File: src/rtl/elevator_request_buffer_if.sv
// Request-buffer bus: car position/status and raw buttons in, latched calls and summaries out.
interface elevator_request_buffer_if #(
    parameter int unsigned NUM_FLOORS = 8,
    parameter int unsigned FLOOR_W    = 3,
    parameter int unsigned STATUS_W   = 4,
    parameter int unsigned CNT_W      = 4
);
    logic [FLOOR_W-1:0]    floor;
    logic [STATUS_W-1:0]   status;
    logic                  dir_up;
    logic [NUM_FLOORS-1:0] upcall_input;
    logic [NUM_FLOORS-1:0] downcall_input;
    logic [NUM_FLOORS-1:0] floor_btn_input;
    logic [NUM_FLOORS-1:0] upcall;
    logic [NUM_FLOORS-1:0] downcall;
    logic [NUM_FLOORS-1:0] floor_btn;
    logic                  req_above;
    logic                  req_below;
    logic                  req_here;
    logic [CNT_W-1:0]      pending_cnt;
    logic                  served;

    // Driver side: input sync / scheduler environment.
    modport master (
        output floor, status, dir_up, upcall_input, downcall_input, floor_btn_input,
        input  upcall, downcall, floor_btn, req_above, req_below, req_here, pending_cnt, served
    );

    // Request buffer side.
    modport slave (
        input  floor, status, dir_up, upcall_input, downcall_input, floor_btn_input,
        output upcall, downcall, floor_btn, req_above, req_below, req_here, pending_cnt, served
    );
endinterface

File: src/rtl/elevator_request_buffer.sv
// Hall-call / car-call request latch. Captures button rising edges, holds them until the
// car serves the floor with the door open, and summarises pending work for the scheduler.
module elevator_request_buffer #(
    parameter int unsigned NUM_FLOORS   = 8,
    parameter int unsigned FLOOR_W      = 3,
    parameter int unsigned STATUS_W     = 4,
    parameter int unsigned ST_DOOR_OPEN = 7,
    parameter int unsigned DIR_AWARE    = 1,
    parameter int unsigned CANCEL_EN    = 1,
    parameter int unsigned CNT_W        = 4
) (
    input logic                        clk,
    input logic                        rst,
    elevator_request_buffer_if.slave   bus
);

    logic [NUM_FLOORS-1:0] r_upcall, r_downcall, r_floor_btn;
    logic [NUM_FLOORS-1:0] r_up_prev, r_dn_prev, r_btn_prev;
    logic                  r_served;

    logic [NUM_FLOORS-1:0] w_up_press, w_dn_press, w_btn_press;
    logic [NUM_FLOORS-1:0] w_here_mask, w_above_mask, w_below_mask;
    logic [NUM_FLOORS-1:0] w_any;
    logic [NUM_FLOORS-1:0] w_up_clr, w_dn_clr, w_btn_clr, w_btn_cancel;
    logic [NUM_FLOORS-1:0] w_upcall_d, w_downcall_d, w_floor_btn_d;
    logic                  w_floor_ok, w_door_open, w_served_d;
    logic                  w_req_above, w_req_below, w_req_here;
    logic [CNT_W-1:0]      w_cnt;

    // Position decode: one-hot here, thermometer above/below; all zero for an out-of-range floor.
    always_comb begin
        w_floor_ok   = (32'(bus.floor) < NUM_FLOORS);
        w_door_open  = w_floor_ok && (bus.status == STATUS_W'(ST_DOOR_OPEN));
        w_here_mask  = '0;
        w_above_mask = '0;
        w_below_mask = '0;
        for (int unsigned i = 0; i < NUM_FLOORS; i++) begin
            w_here_mask[i]  = w_floor_ok && (i == 32'(bus.floor));
            w_above_mask[i] = w_floor_ok && (i > 32'(bus.floor));
            w_below_mask[i] = w_floor_ok && (i < 32'(bus.floor));
        end
    end

    // Summaries from the registered request state.
    always_comb begin
        w_any       = r_upcall | r_downcall | r_floor_btn;
        w_req_above = |(w_any & w_above_mask);
        w_req_below = |(w_any & w_below_mask);
        w_req_here  = |(w_any & w_here_mask);
        w_cnt       = '0;
        for (int unsigned i = 0; i < NUM_FLOORS; i++) begin
            w_cnt = w_cnt + CNT_W'(w_any[i]);
        end
    end

    // Edge detect, door-open clearing, cancel, and next-state request vectors.
    always_comb begin
        w_up_press  = bus.upcall_input & ~r_up_prev;
        w_dn_press  = bus.downcall_input & ~r_dn_prev;
        w_btn_press = bus.floor_btn_input & ~r_btn_prev;

        w_btn_clr = w_door_open ? w_here_mask : '0;
        w_up_clr  = '0;
        w_dn_clr  = '0;
        if (DIR_AWARE != 0) begin
            // Keep the opposite-direction hall call while work remains on that side.
            if (w_door_open && (bus.dir_up || !w_req_above)) w_up_clr = w_here_mask;
            if (w_door_open && (!bus.dir_up || !w_req_below)) w_dn_clr = w_here_mask;
        end else begin
            w_up_clr = w_btn_clr;
            w_dn_clr = w_btn_clr;
        end

        w_btn_cancel = (CANCEL_EN != 0) ? (w_btn_press & r_floor_btn) : '0;

        // Clear is applied last so a press at the floor being served never latches.
        w_upcall_d    = (r_upcall | w_up_press) & ~w_up_clr;
        w_downcall_d  = (r_downcall | w_dn_press) & ~w_dn_clr;
        w_floor_btn_d = ((r_floor_btn | w_btn_press) & ~w_btn_cancel) & ~w_btn_clr;

        // Only previously latched bits count as served; cancels and suppressed presses do not.
        w_served_d = |((r_upcall & w_up_clr) | (r_downcall & w_dn_clr) |
                       (r_floor_btn & w_btn_clr));
    end

    // State update with synchronous reset; edge history cleared so held buttons re-register.
    always_ff @(posedge clk) begin
        if (rst) begin
            r_upcall    <= '0;
            r_downcall  <= '0;
            r_floor_btn <= '0;
            r_up_prev   <= '0;
            r_dn_prev   <= '0;
            r_btn_prev  <= '0;
            r_served    <= 1'b0;
        end else begin
            r_upcall    <= w_upcall_d;
            r_downcall  <= w_downcall_d;
            r_floor_btn <= w_floor_btn_d;
            r_up_prev   <= bus.upcall_input;
            r_dn_prev   <= bus.downcall_input;
            r_btn_prev  <= bus.floor_btn_input;
            r_served    <= w_served_d;
        end
    end

    assign bus.upcall      = r_upcall;
    assign bus.downcall    = r_downcall;
    assign bus.floor_btn   = r_floor_btn;
    assign bus.req_above   = w_req_above;
    assign bus.req_below   = w_req_below;
    assign bus.req_here    = w_req_here;
    assign bus.pending_cnt = w_cnt;
    assign bus.served      = r_served;

endmodule

File: src/flat_wrapper.sv
// flat-port wrapper written by rule: the top's interface ports become plain ports
module elevator_request_buffer_flat 
#(
    parameter int unsigned NUM_FLOORS   = 8,
    parameter int unsigned FLOOR_W      = 3,
    parameter int unsigned STATUS_W     = 4,
    parameter int unsigned ST_DOOR_OPEN = 7,
    parameter int unsigned DIR_AWARE    = 1,
    parameter int unsigned CANCEL_EN    = 1,
    parameter int unsigned CNT_W        = 4
)
  (clk, rst, bus_floor, bus_status, bus_dir_up, bus_upcall_input, bus_downcall_input, bus_floor_btn_input, bus_upcall, bus_downcall, bus_floor_btn, bus_req_above, bus_req_below, bus_req_here, bus_pending_cnt, bus_served);
  elevator_request_buffer_if #(.NUM_FLOORS(NUM_FLOORS), .FLOOR_W(FLOOR_W), .STATUS_W(STATUS_W), .CNT_W(CNT_W)) bus_i ();
  input logic clk;
  input logic rst;
  input wire logic [$bits(bus_i.floor)-1:0] bus_floor;
  input wire logic [$bits(bus_i.status)-1:0] bus_status;
  input wire logic [$bits(bus_i.dir_up)-1:0] bus_dir_up;
  input wire logic [$bits(bus_i.upcall_input)-1:0] bus_upcall_input;
  input wire logic [$bits(bus_i.downcall_input)-1:0] bus_downcall_input;
  input wire logic [$bits(bus_i.floor_btn_input)-1:0] bus_floor_btn_input;
  output wire logic [$bits(bus_i.upcall)-1:0] bus_upcall;
  output wire logic [$bits(bus_i.downcall)-1:0] bus_downcall;
  output wire logic [$bits(bus_i.floor_btn)-1:0] bus_floor_btn;
  output wire logic [$bits(bus_i.req_above)-1:0] bus_req_above;
  output wire logic [$bits(bus_i.req_below)-1:0] bus_req_below;
  output wire logic [$bits(bus_i.req_here)-1:0] bus_req_here;
  output wire logic [$bits(bus_i.pending_cnt)-1:0] bus_pending_cnt;
  output wire logic [$bits(bus_i.served)-1:0] bus_served;
  assign bus_i.floor = bus_floor;
  assign bus_i.status = bus_status;
  assign bus_i.dir_up = bus_dir_up;
  assign bus_i.upcall_input = bus_upcall_input;
  assign bus_i.downcall_input = bus_downcall_input;
  assign bus_i.floor_btn_input = bus_floor_btn_input;
  assign bus_upcall = bus_i.upcall;
  assign bus_downcall = bus_i.downcall;
  assign bus_floor_btn = bus_i.floor_btn;
  assign bus_req_above = bus_i.req_above;
  assign bus_req_below = bus_i.req_below;
  assign bus_req_here = bus_i.req_here;
  assign bus_pending_cnt = bus_i.pending_cnt;
  assign bus_served = bus_i.served;
  elevator_request_buffer #(.NUM_FLOORS(NUM_FLOORS), .FLOOR_W(FLOOR_W), .STATUS_W(STATUS_W), .ST_DOOR_OPEN(ST_DOOR_OPEN), .DIR_AWARE(DIR_AWARE), .CANCEL_EN(CANCEL_EN), .CNT_W(CNT_W)) u_core (.clk(clk), .rst(rst), .bus(bus_i));
endmodule
File: config.mk
export PLATFORM = ihp-sg13g2
export DESIGN_NAME = elevator_request_buffer_flat
export DESIGN_NICKNAME = d
export VERILOG_FILES = /design/src/rtl/elevator_request_buffer_if.sv /design/src/rtl/elevator_request_buffer.sv /design/src/flat_wrapper.sv
export SDC_FILE = /design/constraint.sdc
export NUM_CORES = 1
export LEC_CHECK = 0
export BUFFER_PORTS_ARGS = -buffer_cell sg13g2_buf_2
export CAP_MARGIN = 10
export CORE_ASPECT_RATIO = 0.8
export CORE_UTILIZATION = 55
export CTS_CLUSTER_DIAMETER = 50
export DETAILED_ROUTE_END_ITERATION = 12
export GPL_ROUTABILITY_DRIVEN = 0
export PLACE_DENSITY_LB_ADDON = 0.05
export SLEW_MARGIN = 20
export SYNTH_ARGS = -nofsm -noshare
export SYNTH_HDL_FRONTEND = slang
export SYNTH_SLANG_ARGS = --single-unit
File: constraint.sdc
create_clock -name clk -period 2 [get_ports clk]
set_input_delay 0.3 -clock clk [delete_from_list [all_inputs] [get_ports clk]]
set_output_delay 0.3 -clock clk [all_outputs]
set_load 0.02 [all_outputs]
==> summary.txt, run 1 <==
part of the cycle the worst path needs - 105%
Layout Cells excl Fill - 459
worst setup path category - flop to output pin
largest family of logic cells by synthesized area - simple AND/OR/NAND/NOR gates
Slew HR - 82.9%
Largest stage delay, worst path - 0.30 ns
status - finished, violations left
worst-path fanout max - 3
Top Ports - 66
Cell Rows - 21
worst r2r src - u_core.bus.floor_btn[5]$_SDFF_PP0_
Worst Reg2Reg Path Length in Cells - 9
r2r setup slk - 0.33 ns
endpoints failing setup - 3
leakage - 159 nW
simple-gate share of the synthesized area - 23.9%
area leader, netlist - dfrbpq_1
vias in the first global route - 2590
violated checks - setup timing
CTS tree - done
worst skew pair latency - 0.24 ns
worst slew pin tran - 0.429 ns
Multi-input gate area - 2270 um^2
pins over their slew limit - 0
Mapped Area - 4870 um^2
Die Footprint - 16700 um^2
die height - 119 um
Hold Vio Cnt, Final - 0
1st-iter DRT viols - 162
grt ovf - 0
ANT nets after route - 0
Post-Place Worst Slack - 0.0492 ns
vias per cell - 5.58
post-synthesis mux area share - 3.09%
Ys Warns - 1
hpwl dp - 8210 um
worst-path cell chain - nor3_2 -> buf_2 -> buf_1 -> o21ai_1 -> nand2_2 -> a221oi_1 -> buf_2 -> a21oi_2 -> a22oi_1 -> mux2_1 -> buf_8
drt drc - 0
crit path to - bus_pending_cnt[2]
slowest CP cell - a221oi_1
Starting Density - 58.6%
net count reported at finish - 488
total track usage - 8.81%
ranking of synthesized cells by area - dfrbpq_1 (49%), nor2b_1 (6.0%), a221oi_1 (5.4%)
Clock transition at path regs - 0.06 ns
fin crit period - 2.10 ns
arrival time worst endpoint - 1.80 ns
worst setup margin - -0.0996 ns
share of post-route cells with drive strength above 1 - 22.2%
Power Density - 391 nW/um^2
register area share after synthesis - 49.3%
DRT Pass-1 Iters - 4
largest net degree at the start of global routing - 9
Post-Place Cells - 423
Hold Slack - 0.217 ns
setup tns final - -0.191 ns
Syn Inst Count - 297
TritonCTS buffer count - 9
#FFs+latches synth - 49
diodes inserted - 0
cell with the most instances after synthesis - dfrbpq_1
IO buf count - 65
peak supply drop - 0.00328 V
synth unique cells - 27
dominant synthesized flop cell - dfrbpq_1
Critical Path RT - 1.70 ns
core area - 8310 um^2
area growth from synthesis to final layout - 29.3%
FF-to-FF End - u_core.bus.served$_SDFF_PP0_
routed via count - 2559
first-pass GRT wire length - 16400 um
Die X - 140 um
wire per inst - 23.1 um
# Max-Cap Violations - 0
fillers - 378
clk_skew - 0.00860 ns
CP Capture Type - output pin
RSZ-0062 raised after global routing - true
clk buf depth - 2
Compound-Gate Fraction of Synth Area - 13.9%
Worst Setup SP - u_core.bus.upcall[0]$_SDFF_PP0_
xor/xnor cell area share of the yosys netlist - 4.77%
register cell area after layout - 2420 um^2
Well Taps - 0
Clock Tree Root - buf_4
initial antenna violation count - 0
Yosys top cell area share - 49.3%
H-tree levels - 3
worst hold path class - primary input to flop
cell area after layout - 6300 um^2
DRT Wirelength - 10600 um
crit start category - flop
Max Freq - 476 MHz
max-fanout violation count - 0
Placed Area - 5880 um^2
Synth top cells by count - dfrbpq_1 (49), nor2b_1 (32), inv_1 (24)
Mean Syn Cell Area - 16.4 um^2
most frequent CP cell - buf_2
clock sinks - 49
==> stage by stage <==
stage / utilization [%] / power, mW
after detailed placement: 70.8 / 1.97
after CTS: 74.1 / 2.42
after global routing: 75.8 / 2.56
after floorplan: - / 1.81
final: 75.8 / 2.46
after global placement: 70.8 / 1.96
==> critical path: cells and delay by family, from the launching register on <==
kind                   cells  cell delay [ns]
AOI/OAI and AO/OA          4             0.60
buffers and inverters      4             0.41
muxes                      1             0.21
DFF                        1             0.20
and+or+nand+nor            2             0.15
==> repair_timing <==
action                     CTS  global route
setup buffers                9            12
hold buffers                 0             0
gates resized for setup     10            12
pin swaps                    9            10
setup endpoints to repair    3             3
==> power breakdown <==
part / switching (mW) / total, mW / internal, mW
clock: 0.232 / 0.409 / 0.177
sequential: 0.0346 / 1.43 / 1.40
combinational: 0.337 / 0.620 / 0.283
==> registers in the layout, summed over array words and instances (netlist names) <==
signal	cells
u_core.bus.served	1
u_core.bus.upcall	8
u_core.bus.downcall	8
u_core.r_dn_prev	8
u_core.r_btn_prev	8
u_core.r_up_prev	8
u_core.bus.floor_btn	8
==> cell families after synthesis <==
kind of cell | Yosys count
AND/OR/NAND/NOR | 129
buffers and inverters | 36
AO/OA/AOI/OAI | 61
multiplexers | 5
flip-flops | 49
XOR/XNOR | 16
other | 1
==> per-layer routing <==
layer	vias to the layer above	wire, um	global-route usage (%)
Metal1	1335	-	-
Metal2	1129	5400	21.5
Metal3	90	4750	14.5
Metal4	5	405	0.113
Metal5	-	41	0
==> cells in the final DEF, fill, tap and decap left out, drive strengths merged <==
| cell type | n |
|---|---|
| or4 | 1 |
| mux4 | 3 |
| xor2 | 2 |
| a21oi | 13 |
| nor3 | 24 |
| a21o | 3 |
| inv | 31 |
| xnor2 | 14 |
| nand2 | 22 |
| a221oi | 18 |
| buf | 119 |
| o21ai | 19 |
| mux2 | 2 |
| nor2b | 32 |
| and2 | 3 |
| nand3b | 2 |
| nor2 | 22 |
| nand2b | 16 |
| dfrbpq | 49 |
| a22oi | 8 |
| tiehi | 49 |
| or3 | 2 |
| nand3 | 3 |
| nor4 | 2 |
==> area by class of cell <==
cell class | instances | area share, %
Clock buffer | 9 | 2.07
Multi-Input combinational cell | 211 | 36.1
Sequential cell | 49 | 38.4
Timing Repair Buffer | 110 | 15.2
Inverter | 24 | 2.07
Tie cell | 49 | 5.65
Clock inverter | 7 | 0.605
==> worst min-delay path by stage <==
stage | start | endpoint | slack [ns] | depth (start not counted)
floorplan | u_core.r_dn_prev[1]$_SDFF_PP0_ | u_core.bus.downcall[1]$_SDFF_PP0_ | 0.30 | 2
global placement | u_core.r_up_prev[1]$_SDFF_PP0_ | u_core.bus.upcall[1]$_SDFF_PP0_ | 0.31 | 2
detailed placement | u_core.r_up_prev[5]$_SDFF_PP0_ | u_core.bus.upcall[5]$_SDFF_PP0_ | 0.31 | 2
CTS | bus_floor_btn_input[7] | u_core.r_btn_prev[7]$_SDFF_PP0_ | 0.20 | 2
global route | bus_floor_btn_input[3] | u_core.r_btn_prev[3]$_SDFF_PP0_ | 0.19 | 2
finish | bus_floor_btn_input[6] | u_core.r_btn_prev[6]$_SDFF_PP0_ | 0.22 | 2
Note: power is estimated with default switching activity, not from simulation.
==> inputs of run 2 (changes only) <==
- ABC_AREA: default -> 1
- CORE_MARGIN: default -> 20
==> summary.txt, run 2 <==
worst hold path class - primary input to flop
TritonCTS buffer count - 9
Placed Area - 5780 um^2
worst-path fanout max - 4
worst slew pin tran - 0.352 ns
cell area after layout - 6090 um^2
first-pass GRT wire length - 15000 um
ANT nets after route - 0
CP Capture Type - output pin
synth unique cells - 31
grt ovf - 0
hold_buf cts - 0
drt drc - 0
largest net degree at the start of global routing - 9
pins over their slew limit - 0
CTS tree - done
#FFs+latches synth - 49
area growth from synthesis to final layout - 25.2%
leakage - 165 nW
peak supply drop - 0.00329 V
max-fanout violation count - 0
part of the cycle the worst path needs - 96.3%
Power, Total - 2.29 mW
Ys Warns - 1
Max Freq - 519 MHz
cell with the most instances after synthesis - dfrbpq_1
ranking of synthesized cells by area - dfrbpq_1 (49%), nor2b_1 (6.3%), nand2_1 (5.7%)
arrival time worst endpoint - 1.63 ns
Die X - 145 um
crit start category - flop
share of post-route cells with drive strength above 1 - 25.5%
Clock Tree Root - buf_4
DRT Wirelength - 9650 um
core area - 8310 um^2
dominant synthesized flop cell - dfrbpq_1
worst-path cell chain - nor3_2 -> nand2_1 -> nand3_1 -> nand2_1 -> nand2_2 -> nand3_1 -> nand3_1 -> nand3_1 -> a21oi_2 -> nor2b_1 -> nor2b_1 -> nor2_2 -> buf_2
die height - 124 um
most frequent CP cell - nand3_1
Metal3 WL post-DR - 4350 um
Highest Signal Layer - Metal4
vias per cell - 5.11
commonest non-fill, non-tap cell in the layout - buf_2
register area share after synthesis - 49.4%
worst setup path category - flop to output pin
wire per inst - 20.7 um
initial antenna violation count - 0
DRT Pass-1 Iters - 4
hpwl dp - 7880 um
Syn Inst Count - 322
Die Footprint - 18000 um^2
endpoints failing setup - 0
Mapped Area - 4860 um^2
H-tree levels - 3
total track usage - 7.31%
worst skew pair latency - 0.24 ns
RSZ-0062 raised after global routing - true
Largest stage delay, worst path - 0.22 ns
Power Density - 376 nW/um^2
IO buf count - 65
Starting Density - 58.5%
most frequent cells in the layout - buf_2 (65), tiehi (49), dfrbpq_1 (41)
net count reported at finish - 495
slowest CP cell - dfrbpq_2
Yosys top cell area share - 49.4%
post-layout util - 73.3%
Synth top cells by count - dfrbpq_1 (49), nand2_1 (38), nor2b_1 (34)
clk buf depth - 2
clock sinks - 49
area leader, netlist - dfrbpq_1
fin crit period - 1.93 ns
routed via count - 2383
Clock transition at path regs - 0.05 ns
Mean Syn Cell Area - 15.1 um^2
Post-Place Cells - 437
Cell Rows - 21
status - completed
1st-iter DRT viols - 98
Critical Path RT - 1.70 ns
clk_skew - 0.00695 ns
vias in the first global route - 2423
r2r setup slk - 0.42 ns
Layout Cells excl Fill - 466
Hold Vio Cnt, Final - 0
Top Ports - 66
Slew HR - 86.0%
DRT Metal2 WL - 5110 um
diodes inserted - 0
Metal4 routed WL - 191 um
# Max-Cap Violations - 0
Well Taps - 0
-- run 2: changes by cell type after synthesis, sizes merged, moves of 7 or more --
cell    delta
a221oi    -17
and2       +7
o21ai     -14
nand3     +16
inv       +12
nand2     +26
a21oi     +11
-- run 2: critical path: cells and delay by family, from the launching register on --
family                 cells  cell delay [ns]
AO/OA/AOI/OAI              1             0.12
buffers and inverters      1             0.10
flip-flops                 1             0.22
AND/OR/NAND/NOR           11             0.96
-- run 2: path summary, 6_finish.rpt --
| kind | start | to | cells after the start |
|---|---|---|---|
| setup reg to reg | u_core.bus.floor_btn[3]$_SDFF_PP0_ | u_core.bus.served$_SDFF_PP0_ | 14 |
| hold / removal | bus_upcall_input[7] | u_core.r_up_prev[7]$_SDFF_PP0_ | 2 |
| setup / recovery | u_core.bus.floor_btn[1]$_SDFF_PP0_ | bus_pending_cnt[2] | 13 |
| hold reg to reg | u_core.bus.upcall[3]$_SDFF_PP0_ | u_core.bus.upcall[3]$_SDFF_PP0_ | 2 |
-- run 2: power by group --
group	internal, mW	switching [mW]
Sequential	1.40	0.0335
Combinational	0.193	0.260
Clock	0.176	0.227
-- run 2: cell type report --
type | count | area [um^2]
Inverter | 36 | 210
Clock inverter | 7 | 38.1
Tie cell | 49 | 356
Sequential cell | 49 | 2410
Clock buffer | 9 | 131
Multi-Input combinational cell | 229 | 2180
Timing Repair Buffer | 87 | 757
Fill cell | 424 | 2220
-- run 2: cells by family (layout without fill, tap and decap cells) --
family                    Yosys count  after routing  synth area share [%]
AOI/OAI and AO/OA                  32             32                  6.38
xor gates and xnor gates           11             11                  3.29
buffers and inverters              43            139                  5.94
DFF                                49             49                  49.4
other                               1             49                 0.149
and+or+nand+nor                   186            186                  34.8
-- run 2: repair_timing --
item / 4_1_cts / 5_1_grt
resized for setup: 1 / 12
setup buffers: 0 / 13
endpoints found under the setup margin: 1 / 4
cloned: 0 / 0
pin swaps: 0 / 14
-- run 2: layer usage --
metal	GRT usage (%)	vias up
Metal3	11.8	40
Metal4	0.0770	0
Metal2	18.1	1026
Metal5	0	-
Metal1	-	1317
-- run 2: per-stage QoR --
stage | setup TNS [ns] | worst slack (ns) | hold slack, ns
after floorplan | 0 | 0.393 | 0.305
after global routing | -0.173 | -0.0766 | 0.192
after detailed placement | 0 | 0.212 | 0.311
after global placement | 0 | 0.227 | 0.308
final | 0 | 0.0748 | 0.210
after CTS | 0 | 0.0136 | 0.201
==> inputs of run 3 (changes only) <==
--- a/config.mk
+++ b/config.mk
@@ -8,5 +8,4 @@
 export ABC_AREA = 1
 export BUFFER_PORTS_ARGS = -buffer_cell sg13g2_buf_2
-export CAP_MARGIN = 10
 export CORE_ASPECT_RATIO = 0.8
 export CORE_MARGIN = 20
==> constraint.sdc (replaced) <==
create_clock -name clk -period 2 [get_ports clk]
set_input_delay 0.1 -clock clk [delete_from_list [all_inputs] [get_ports clk]]
set_output_delay 0.1 -clock clk [all_outputs]
set_load 0.02 [all_outputs]
==> summary.txt, run 3 (same netlist as run 2, synthesis figures left out) <==
DRT Pass-1 Iters - 4
vias per cell - 5.14
part of the cycle the worst path needs - 90.1%
die height - 124 um
TritonCTS buffer count - 9
status - completed
Clock Tree Root - buf_4
Well Taps - 0
worst r2r src - u_core.bus.floor_btn[4]$_SDFF_PP0_
worst hold path class - primary input to flop
crit start category - flop
leakage - 165 nW
diodes inserted - 0
Max Freq - 555 MHz
grt ovf - 0
Top Ports - 66
worst-path fanout max - 5
worst setup path category - flop to output pin
max-fanout violation count - 0
r2r setup slk - 0.35 ns
Power Density - 368 nW/um^2
clock sinks - 49
first-pass GRT wire length - 15400 um
share of post-route cells with drive strength above 1 - 22.7%
ANT nets after route - 0
RSZ-0062 raised after global routing - false
arrival time worst endpoint - 1.70 ns
Hold Slack - 0.0166 ns
Cell Rows - 21
clk_skew - 0.00609 ns
# Max-Cap Violations - 0
H-tree levels - 3
worst skew pair latency - 0.24 ns
Die X - 145 um
Hold Vio Cnt, Final - 0
pins over their slew limit - 0
commonest non-fill, non-tap cell in the layout - buf_2
area growth from synthesis to final layout - 27.2%
worst slew pin tran - 0.355 ns
most frequent cells in the layout - buf_2 (66), dfrbpq_1 (49), tiehi (49)
IO buf count - 65
DRT Wirelength - 10100 um
drt drc - 0
FF-to-FF End - u_core.bus.served$_SDFF_PP0_
vias in the first global route - 2529
Worst Setup SP - u_core.bus.downcall[1]$_SDFF_PP0_
hpwl dp - 8090 um
crit path to - bus_pending_cnt[2]
net count reported at finish - 496
clk buf depth - 2
1st-iter DRT viols - 83
Clock transition at path regs - 0.05 ns
peak supply drop - 0.00413 V
setup tns final - 0 ns
CTS tree - done
fin crit period - 1.80 ns
CP Capture Type - output pin
cell area after layout - 6180 um^2
total track usage - 7.68%
Die Footprint - 18000 um^2
endpoints failing setup - 0
Slew HR - 85.8%
Starting Density - 58.5%
initial antenna violation count - 0
largest net degree at the start of global routing - 9
post-CTS setup buffers - 0
post-CTS sizing - 0
routed via count - 2401
Critical Path RT - 1.90 ns
wire per inst - 21.6 um
core area - 8310 um^2
Placed Area - 5780 um^2
Worst Reg2Reg Path Length in Cells - 15
[run 3: cell count changes in the layout (fill, tap and decap cells not counted), sizes merged]
cell	change
buf	-13
dlygate4sd3	+14
[run 3: report_power, final]
| group | total, mW | switching (mW) | internal (mW) |
|---|---|---|---|
| clock | 0.399 | 0.222 | 0.176 |
| combinational | 0.449 | 0.258 | 0.191 |
| sequential | 1.43 | 0.0339 | 1.39 |
[run 3: worst min path at each step]
stage                                                 end              startpoint  cells past startpoint  slack (ns)
after floorplan            u_core.r_up_prev[2]$_SDFF_PP0_                     rst                      1        0.16
after CTS                 u_core.r_btn_prev[2]$_SDFF_PP0_  bus_floor_btn_input[2]                      2       0.005
after detailed placement  u_core.r_btn_prev[5]$_SDFF_PP0_  bus_floor_btn_input[5]                      2        0.26
final                     u_core.r_btn_prev[1]$_SDFF_PP0_  bus_floor_btn_input[1]                      2        0.02
after global placement     u_core.r_dn_prev[4]$_SDFF_PP0_   bus_downcall_input[4]                      2        0.26
after global routing      u_core.r_btn_prev[1]$_SDFF_PP0_  bus_floor_btn_input[1]                      2      0.0006
[run 3: cell type report]
| class | instances | area, um^2 |
|---|---|---|
| flip-flops and latches | 49 | 2400 |
| multi-input cells | 229 | 2160 |
| fillers | 414 | 2130 |
| repair buffers | 88 | 885 |
| tie cells | 49 | 356 |
| inverters | 36 | 207 |
| clock buffers | 9 | 131 |
| clock inverters | 7 | 38.1 |
[run 3: critical path, cell delays in order (launching register included)]
cell and delay, ns:
dfrbpq_1 0.23, nor2_1 0.09, nand2_2 0.09, nand2_1 0.08, nand3_1 0.13, nand3_1 0.08
nand3_1 0.13, nand3_1 0.10, nand3_1 0.13, a21oi_2 0.13, nor2b_1 0.06, nor2b_1 0.08
nor2_2 0.04, buf_2 0.10
[run 3: layer usage]
metal,GRT usage [%],share of wire (%),wire length [um]
Metal2,19.0,53,5340
Metal3,12.5,44,4470
Metal4,0,2.5,256
Metal5,0,0,0
[run 3: repair_timing]
action / 4_1_cts / 5_1_grt
endpoints found under the setup margin: 0 / 1
hold buffers: 0 / 14
endpoints found under the hold margin: 0 / 14
[run 3: stage by stage]
step	utilization (%)	total power, mW	cells	setup WS (ns)
after floorplan	-	1.72	370	0.523
after global placement	69.6	1.86	437	0.435
after detailed placement	69.6	1.88	437	0.388
after CTS	71.6	2.27	453	0.180
after global routing	74.4	2.37	467	0.000863
final	74.4	2.27	467	0.197
